## src/rtl/dsp_mac_seq_pkg.sv

```systemverilog
// Shared constants and types for the dsp_mac_8bit sequencer.
//   OPD_W       : operand width presented to the DSP
//   RES_W       : DSP resulta width
//   DSP_LAT_DEF : default clock-enabled latency from operand presentation to resulta update
//   tag_t       : per-slot bookkeeping that travels alongside the DSP pipeline
package dsp_mac_seq_pkg;

  localparam int unsigned OPD_W       = 8;
  localparam int unsigned RES_W       = 27;
  localparam int unsigned DSP_LAT_DEF = 3;

  typedef struct packed {
    logic valid;  // slot carried a real quadruple (not a bubble)
    logic last;   // that quadruple closed its vector
  } tag_t;

endpackage

```

## src/rtl/dsp_mac_8bit_seq_if.sv

```systemverilog
// Operand-stream and result-stream bundle for dsp_mac_8bit_seq.
//   in_valid/in_ready           : operand quadruple handshake
//   in_ax/in_bx/in_ay/in_by     : operands, products are ax*bx and ay*by
//   in_last                     : final quadruple of the current vector
//   out_valid/out_ready         : result handshake
//   out_data                    : accumulated dot product of one vector
// Modports: master drives operands and consumes results, slave is the sequencer.
interface dsp_mac_8bit_seq_if #(
  parameter int unsigned RES_W = dsp_mac_seq_pkg::RES_W
);
  import dsp_mac_seq_pkg::*;

  logic             in_valid;
  logic             in_ready;
  logic [OPD_W-1:0] in_ax;
  logic [OPD_W-1:0] in_bx;
  logic [OPD_W-1:0] in_ay;
  logic [OPD_W-1:0] in_by;
  logic             in_last;
  logic             out_valid;
  logic             out_ready;
  logic [RES_W-1:0] out_data;

  modport master (
    output in_valid,
    input  in_ready,
    output in_ax,
    output in_bx,
    output in_ay,
    output in_by,
    output in_last,
    input  out_valid,
    output out_ready,
    input  out_data
  );

  modport slave (
    input  in_valid,
    output in_ready,
    input  in_ax,
    input  in_bx,
    input  in_ay,
    input  in_by,
    input  in_last,
    output out_valid,
    input  out_ready,
    output out_data
  );

endinterface

```

## src/rtl/dsp_mac_seq_obuf.sv

```systemverilog
// Two-entry FIFO holding completed dot-product results.
//   clk, rst_n : clock and asynchronous active-low reset
//   push, din  : write one result (ignored when full)
//   pop        : discard the head (ignored when empty)
//   full/empty : occupancy flags, both registered
//   head       : oldest stored result, zero after reset
// Simultaneous push and pop are both honoured.
module dsp_mac_seq_obuf
  import dsp_mac_seq_pkg::*;
#(
  parameter int unsigned WIDTH = RES_W
) (
  input  logic             clk,
  input  logic             rst_n,
  input  logic             push,
  input  logic [WIDTH-1:0] din,
  input  logic             pop,
  output logic             full,
  output logic             empty,
  output logic [WIDTH-1:0] head
);

  logic [WIDTH-1:0] mem_q [2];
  logic             wr_ptr_q;
  logic             rd_ptr_q;
  logic [1:0]       count_q;
  logic [1:0]       count_d;
  logic             do_push;
  logic             do_pop;

  assign full    = (count_q == 2'd2);
  assign empty   = (count_q == 2'd0);
  assign do_push = push & ~full;
  assign do_pop  = pop & ~empty;
  assign head    = mem_q[rd_ptr_q];

  always_comb begin
    count_d = count_q;
    unique case ({do_push, do_pop})
      2'b10:   count_d = count_q + 2'd1;
      2'b01:   count_d = count_q - 2'd1;
      default: count_d = count_q;
    endcase
  end

  always_ff @(posedge clk or negedge rst_n) begin
    if (!rst_n) begin
      mem_q[0] <= '0;
      mem_q[1] <= '0;
      wr_ptr_q <= 1'b0;
      rd_ptr_q <= 1'b0;
      count_q  <= 2'd0;
    end else begin
      if (do_push) begin
        mem_q[wr_ptr_q] <= din;
        wr_ptr_q        <= ~wr_ptr_q;
      end
      if (do_pop) begin
        rd_ptr_q <= ~rd_ptr_q;
      end
      count_q <= count_d;
    end
  end

endmodule

```

## src/rtl/dsp_mac_8bit_seq.sv

```systemverilog
// Initiator/sequencer for the dsp_mac_8bit hard-DSP MAC.
// Streams operand quadruples into the DSP, drives accumulate/ena/aclr, follows the DSP
// pipeline with a tag shift register and captures one result per vector into a 2-entry
// output FIFO.
//   clk0, aclr0_n   : clock (shared with the DSP clocks) and async active-low reset
//   bus (slave)     : operand stream in, result stream out
//   dsp_ax..dsp_by  : operands to the DSP
//   dsp_accumulate  : 0 on the first quadruple of a vector, 1 otherwise (and on bubbles)
//   dsp_ena         : DSP clock enables, all bits equal
//   dsp_aclr        : DSP clear, active high
//   dsp_resulta     : DSP accumulated result
// Optional build macro DSP_MAC_SEQ_PERF_EN adds perf_vec_cnt and perf_stall_cnt.
// DSP_LAT legal range is 1..8.
module dsp_mac_8bit_seq #(
  parameter int unsigned DSP_LAT = dsp_mac_seq_pkg::DSP_LAT_DEF,
  parameter int unsigned RES_W   = dsp_mac_seq_pkg::RES_W
) (
  input  logic                              clk0,
  input  logic                              aclr0_n,
  dsp_mac_8bit_seq_if.slave                 bus,
  output logic [dsp_mac_seq_pkg::OPD_W-1:0] dsp_ax,
  output logic [dsp_mac_seq_pkg::OPD_W-1:0] dsp_bx,
  output logic [dsp_mac_seq_pkg::OPD_W-1:0] dsp_ay,
  output logic [dsp_mac_seq_pkg::OPD_W-1:0] dsp_by,
  output logic                              dsp_accumulate,
  output logic [2:0]                        dsp_ena,
  output logic                              dsp_aclr,
  input  logic [RES_W-1:0]                  dsp_resulta
`ifdef DSP_MAC_SEQ_PERF_EN
  ,
  output logic [31:0]                       perf_vec_cnt,
  output logic [31:0]                       perf_stall_cnt
`endif
);
  import dsp_mac_seq_pkg::*;

  tag_t tag_q [DSP_LAT];
  tag_t tag_in;
  tag_t tag_out;
  logic advance;
  logic accept;
  logic first_q;
  logic push;
  logic pop;
  logic buf_full;
  logic buf_empty;

  // The DSP and the tag pipe move only when the buffer can take a result, so a result
  // leaving the DSP always has a free slot. Held low during reset so nothing is accepted.
  assign advance      = aclr0_n & ~buf_full;
  assign accept       = advance & bus.in_valid;
  assign bus.in_ready = advance;
  assign dsp_ena      = {3{advance}};
  assign dsp_aclr     = ~aclr0_n;

  // Idle slots become zero-operand bubbles with accumulate set, which leaves the sum alone.
  always_comb begin
    dsp_ax         = '0;
    dsp_bx         = '0;
    dsp_ay         = '0;
    dsp_by         = '0;
    dsp_accumulate = 1'b0;
    if (aclr0_n) begin
      if (bus.in_valid) begin
        dsp_ax         = bus.in_ax;
        dsp_bx         = bus.in_bx;
        dsp_ay         = bus.in_ay;
        dsp_by         = bus.in_by;
        dsp_accumulate = ~first_q;
      end else begin
        dsp_accumulate = 1'b1;
      end
    end
  end

  always_comb begin
    tag_in       = '0;
    tag_in.valid = bus.in_valid;
    tag_in.last  = bus.in_valid & bus.in_last;
  end

  always_ff @(posedge clk0 or negedge aclr0_n) begin
    if (!aclr0_n) begin
      for (int i = 0; i < DSP_LAT; i++) begin
        tag_q[i] <= '0;
      end
      first_q <= 1'b1;
    end else begin
      if (advance) begin
        tag_q[0] <= tag_in;
        for (int i = 1; i < DSP_LAT; i++) begin
          tag_q[i] <= tag_q[i-1];
        end
      end
      if (accept) begin
        first_q <= bus.in_last;
      end
    end
  end

  // A tag sitting in the final stage lines up with the resulta it describes.
  assign tag_out = tag_q[DSP_LAT-1];
  assign push    = advance & tag_out.valid & tag_out.last;
  assign pop     = bus.out_valid & bus.out_ready;

  dsp_mac_seq_obuf #(
    .WIDTH (RES_W)
  ) u_obuf (
    .clk   (clk0),
    .rst_n (aclr0_n),
    .push  (push),
    .din   (dsp_resulta),
    .pop   (pop),
    .full  (buf_full),
    .empty (buf_empty),
    .head  (bus.out_data)
  );

  assign bus.out_valid = ~buf_empty;

`ifdef DSP_MAC_SEQ_PERF_EN
  logic [31:0] vec_cnt_q;
  logic [31:0] stall_cnt_q;

  always_ff @(posedge clk0 or negedge aclr0_n) begin
    if (!aclr0_n) begin
      vec_cnt_q   <= '0;
      stall_cnt_q <= '0;
    end else begin
      if (push) begin
        vec_cnt_q <= vec_cnt_q + 32'd1;
      end
      if (bus.in_valid & ~advance) begin
        stall_cnt_q <= stall_cnt_q + 32'd1;
      end
    end
  end

  assign perf_vec_cnt   = vec_cnt_q;
  assign perf_stall_cnt = stall_cnt_q;
`endif

endmodule

```

## src/flat_wrapper.sv

```systemverilog
// flat-port wrapper written by rule: the top's interface ports become plain ports
module dsp_mac_8bit_seq_flat import dsp_mac_seq_pkg::*;
#(
  parameter int unsigned DSP_LAT = dsp_mac_seq_pkg::DSP_LAT_DEF,
  parameter int unsigned RES_W   = dsp_mac_seq_pkg::RES_W
)
  (clk0, aclr0_n, dsp_ax, dsp_bx, dsp_ay, dsp_by, dsp_accumulate, dsp_ena, dsp_aclr, dsp_resulta, bus_in_valid, bus_in_ready, bus_in_ax, bus_in_bx, bus_in_ay, bus_in_by, bus_in_last, bus_out_valid, bus_out_ready, bus_out_data);
  dsp_mac_8bit_seq_if #(.RES_W(RES_W)) bus_i ();
  input  logic clk0;
  input  logic aclr0_n;
  output logic [dsp_mac_seq_pkg::OPD_W-1:0] dsp_ax;
  output logic [dsp_mac_seq_pkg::OPD_W-1:0] dsp_bx;
  output logic [dsp_mac_seq_pkg::OPD_W-1:0] dsp_ay;
  output logic [dsp_mac_seq_pkg::OPD_W-1:0] dsp_by;
  output logic dsp_accumulate;
  output logic [2:0] dsp_ena;
  output logic dsp_aclr;
  input  logic [RES_W-1:0] dsp_resulta;
  input wire logic [$bits(bus_i.in_valid)-1:0] bus_in_valid;
  output wire logic [$bits(bus_i.in_ready)-1:0] bus_in_ready;
  input wire logic [$bits(bus_i.in_ax)-1:0] bus_in_ax;
  input wire logic [$bits(bus_i.in_bx)-1:0] bus_in_bx;
  input wire logic [$bits(bus_i.in_ay)-1:0] bus_in_ay;
  input wire logic [$bits(bus_i.in_by)-1:0] bus_in_by;
  input wire logic [$bits(bus_i.in_last)-1:0] bus_in_last;
  output wire logic [$bits(bus_i.out_valid)-1:0] bus_out_valid;
  input wire logic [$bits(bus_i.out_ready)-1:0] bus_out_ready;
  output wire logic [$bits(bus_i.out_data)-1:0] bus_out_data;
  assign bus_i.in_valid = bus_in_valid;
  assign bus_in_ready = bus_i.in_ready;
  assign bus_i.in_ax = bus_in_ax;
  assign bus_i.in_bx = bus_in_bx;
  assign bus_i.in_ay = bus_in_ay;
  assign bus_i.in_by = bus_in_by;
  assign bus_i.in_last = bus_in_last;
  assign bus_out_valid = bus_i.out_valid;
  assign bus_i.out_ready = bus_out_ready;
  assign bus_out_data = bus_i.out_data;
  dsp_mac_8bit_seq #(.DSP_LAT(DSP_LAT), .RES_W(RES_W)) u_core (.clk0(clk0), .aclr0_n(aclr0_n), .bus(bus_i), .dsp_ax(dsp_ax), .dsp_bx(dsp_bx), .dsp_ay(dsp_ay), .dsp_by(dsp_by), .dsp_accumulate(dsp_accumulate), .dsp_ena(dsp_ena), .dsp_aclr(dsp_aclr), .dsp_resulta(dsp_resulta));
endmodule
```

## config.mk

```make
export PLATFORM = ihp-sg13g2
export DESIGN_NAME = dsp_mac_8bit_seq_flat
export DESIGN_NICKNAME = d
export VERILOG_FILES = /design/src/rtl/dsp_mac_seq_pkg.sv /design/src/rtl/dsp_mac_8bit_seq_if.sv /design/src/rtl/dsp_mac_seq_obuf.sv /design/src/rtl/dsp_mac_8bit_seq.sv /design/src/flat_wrapper.sv
export SDC_FILE = /design/constraint.sdc
export NUM_CORES = 1
export LEC_CHECK = 0
export BUFFER_PORTS_ARGS = -buffer_cell sg13g2_buf_2
export CAP_MARGIN = 5
export CELL_PAD_IN_SITES_DETAIL_PLACEMENT = 1
export CELL_PAD_IN_SITES_GLOBAL_PLACEMENT = 2
export CORE_MARGIN = 20
export CORE_UTILIZATION = 31
export DETAILED_ROUTE_END_ITERATION = 12
export PLACE_DENSITY = 0.85
export SLEW_MARGIN = 20
export SYNTH_ARGS = -nofsm -noshare
export SYNTH_HDL_FRONTEND = slang
export SYNTH_SLANG_ARGS = --single-unit
```

## constraint.sdc

```tcl
create_clock -name clk0 -period 1 [get_ports clk0]
set_input_delay 0 -clock clk0 [delete_from_list [all_inputs] [get_ports clk0]]
set_output_delay 0 -clock clk0 [all_outputs]
set_load 0.1 [all_outputs]
```

==> flow_metrics.py <==
metrics = {
    "timing": {
        "setup_tns_ps": -620.2,
        "period_minus_slack_ps": 1046,
        "hold_violations": 0,
        "finalMaxSlewViolations": 0,
        "setup_ws_ps": -46.17,
        "fmax_mhz": 955.9,
        "setup_viol": 31,
        "finClkSkew_ps": 3.490,
        "worst_slew_pin_slew_ps": 228.6,
        "rsz0062_at_grt": "yes",
        "drv_fanout": 1,
        "hold_slack_ps": 54.97,
        "fin_crit_sh_pct": 104.6,
        "maxSlewHeadroom_pct": 90.88,
    },
    "clock_tree": {
        "path_clk_slew_ps": 30,
        "cts_tree": "done",
        "clk-insertion-delay-late_ps": 330,
        "clock_sinks": 65,
        "clock_path_buffers": 2,
        "clockRootBuffer": "buf_4",
        "htreeDepth": 4,
        "numCtsBuffers": 17,
    },
    "finish": {
        "final_cell_mix": "71 x buf_2, 70 x mux2_1, 63 x buf_16",
        "synthToLayoutAreaGrowth_pct": 88.13,
        "layout_commonest_cell": "buf_2",
        "fin_util_pct": 61.01,
        "fin_cells": 462,
        "fin_nets": 513,
        "antenna_cells": 0,
        "drive_above_1_share_pct": 42.21,
        "fin_area_sq_um": 10500,
        "nFillCells": 913,
    },
    "setup_path": {
        "worstPathArrival_ps": 1050,
        "crit_type": "flop to output pin",
        "cp_cell_sequence": "buf_4, mux2_1, buf_16",
        "r2r_cells": 7,
        "max_stage_delay_ps": 250,
        "slowest_stage": "dfrbpq_2",
        "rr_startpoint": "u_core.u_obuf.count_q[0]$_DFFE_PN0P_",
        "worstSetupEndpointType": "output pin",
        "crit_required_ps": 1000,
        "startpoint_type": "flop",
        "cp_max_fo": 6,
        "critPathBufInv": 2,
        "path_delay_family": "flip-flops",
        "r2r_slack_ps": 0,
        "r2r_end": "u_core.u_obuf.mem_q[46]$_DFFE_PN0P_",
    },
    "place": {
        "dp_cells": 385,
        "place_area_sq_um": 9043,
        "globalplace.congestion": 0.6373,
        "place.port_buffers": 129,
        "hpwl_mm": 11.63,
        "dp_slack_ps": 1.579,
    },
    "yosys": {
        "synth_seq_cells": 65,
        "synth_nets": 295,
        "synthCells": 231,
        "syn_area_per_cell_sq_um": 24.16,
        "yosysSeqAreaShare_pct": 57.06,
        "ys_types": 21,
        "yosys.area.top_type": "dfrbpq_1",
        "syn-cell-area_sq_um": 5581,
        "ys_warn_count": 1,
        "synth_top_area_share_pct": 57.06,
        "synth.area.top_cells": "dfrbpq_1 57%, mux2_1 28%, and2_1 5.5%, buf_16 1.6%, buf_8 1.3%",
    },
    "power": {
        "p_leak_nw": 537.5,
        "ir_drop_uv": 27710,
        "p_per_area_nw_per_um2": 1528,
        "total_power_mw": 16.04,
    },
    "die": {
        "row_count": 34,
        "dieArea_sq_um": 30340,
        "num_tap_cells": 0,
        "initial_core_util_pct": 32.43,
        "die_w_um": 174.2,
        "coreArea_sq_um": 17210,
        "num_io_pins": 130,
        "die_y_um": 174.2,
    },
    "status": {
        "violations": "max-fanout violations, negative setup slack",
        "status": "complete, but fails checks",
    },
    "global_route": {
        "grt_pass1_vias": 2875,
        "grt_max_degree": 17,
        "grt_usage_pct": 7.181,
        "grt_first_pass_wirelength_mm": 23.49,
        "antenna_found_initial": 0,
        "overflow": 0,
    },
    "drt": {
        "firstDrtPassIters": 4,
        "via_per_inst": 5.411,
        "routed_wl_mm": 16.20,
        "drcViolationCount": 0,
        "ant_nets": 0,
        "routedWlPerCell_um": 35.07,
        "vias": 2500,
        "first_iter_violations": 65,
    },
    "worst_hold_path": {
        "hold_path_end": "u_core.u_obuf.count_q[1]$_DFFE_PN0P_",
        "worstHoldStart": "aclr0_n",
        "holdCritPathClass": "input pin to flop",
        "whs_path_depth": 4,
    },
    "job": {
        "maxCapViolCount": 0,
    },
}
## synth_stat cells
library cell  count
mux2_1           86
a21oi_1           4
inv_1             4
nor3_2            1
o21ai_1           4
buf_16            2
a22oi_1           1
nand2b_1          3
or2_1             1
buf_2             3
and3_1            1
dfrbpq_1         65
buf_8             3
buf_4             1
nand2_1           3
and2_1           34
xnor2_1           1
nand3_1           3
nor2b_1           3
buf_1             7
nor2b_2           1
## final cells by class
class	instances	area [sq um]	share of cell area, %
Timing Repair Buffer	215	4621	44.01
Sequential cell	65	3193	30.41
Multi-Input combinational cell	146	2161	20.58
Clock buffer	17	391.9	3.733
Clock inverter	15	81.65	0.7776
Inverter	4	50.80	0.4838
## how the worst max path moves through the flow
stage / startpoint / to / slack, ps / cells after the start
after floorplan: u_core.u_obuf.count_q[0]$_DFFE_PN0P_ / dsp_ena[0] / 50 / 4
after global placement: u_core.tag_out[0]$_DFFE_PN0P_ / u_core.u_obuf.mem_q[39]$_DFFE_PN0P_ / 30 / 5
after detailed placement: u_core.u_obuf.count_q[1]$_DFFE_PN0P_ / u_core.u_obuf.mem_q[38]$_DFFE_PN0P_ / 2 / 5
after CTS: u_core.u_obuf.rd_ptr_q$_DFFE_PN0P_ / bus_out_data[4] / -90 / 3
after global routing: u_core.u_obuf.rd_ptr_q$_DFFE_PN0P_ / bus_out_data[20] / -130 / 3
final: u_core.u_obuf.rd_ptr_q$_DFFE_PN0P_ / bus_out_data[20] / -50 / 3
## report_power, final
part           switching, mW  internal [mW]
Sequential             0.466           5.09
Clock                  0.779           1.25
Combinational           4.21           4.24
Total                   5.46           10.6
## metal layers
| metal | track usage [%] | routed length [um] | up-vias |
|---|---|---|---|
| Metal1 | - | - | 1302 |
| Metal3 | 12.45 | 7827 | 30 |
| Metal2 | 16.73 | 8182 | 1166 |
| Metal5 | 0 | 6 | - |
| Metal4 | 0 | 186 | 2 |
## worst min-delay path, stage by stage
cell and delay [ps]:
buf_2 100, and3_1 100, a21oi_1 80, o21ai_1 70
## state kept, by name, indices dropped and copies added (netlist names)
name                    cells
u_core.u_obuf.wr_ptr_q      1
u_core.u_obuf.rd_ptr_q      1
u_core.u_obuf.count_q       2
u_core.tag_q                4
u_core.tag_out              2
u_core.first_q              1
u_core.u_obuf.mem_q        54
## repair_timing
action | in CTS | in global routing
setup buffers | 6 | 13
pin swaps | 0 | 3
hold endpoints to repair | 60 | 0
gates resized for setup | 46 | 21
hold buffers | 30 | 0
endpoints found under the setup margin | 40 | 79
## kinds of logic after synthesis
| logic type | Yosys count | synth area share (%) |
|---|---|---|
| simple gates | 50 | 8.290 |
| flops | 65 | 57.06 |
| buf+inv | 20 | 4.942 |
| mux | 86 | 27.96 |
| compound gates | 9 | 1.495 |
| xor+xnor | 1 | 0.2601 |
(Power assumes the default switching activity.)
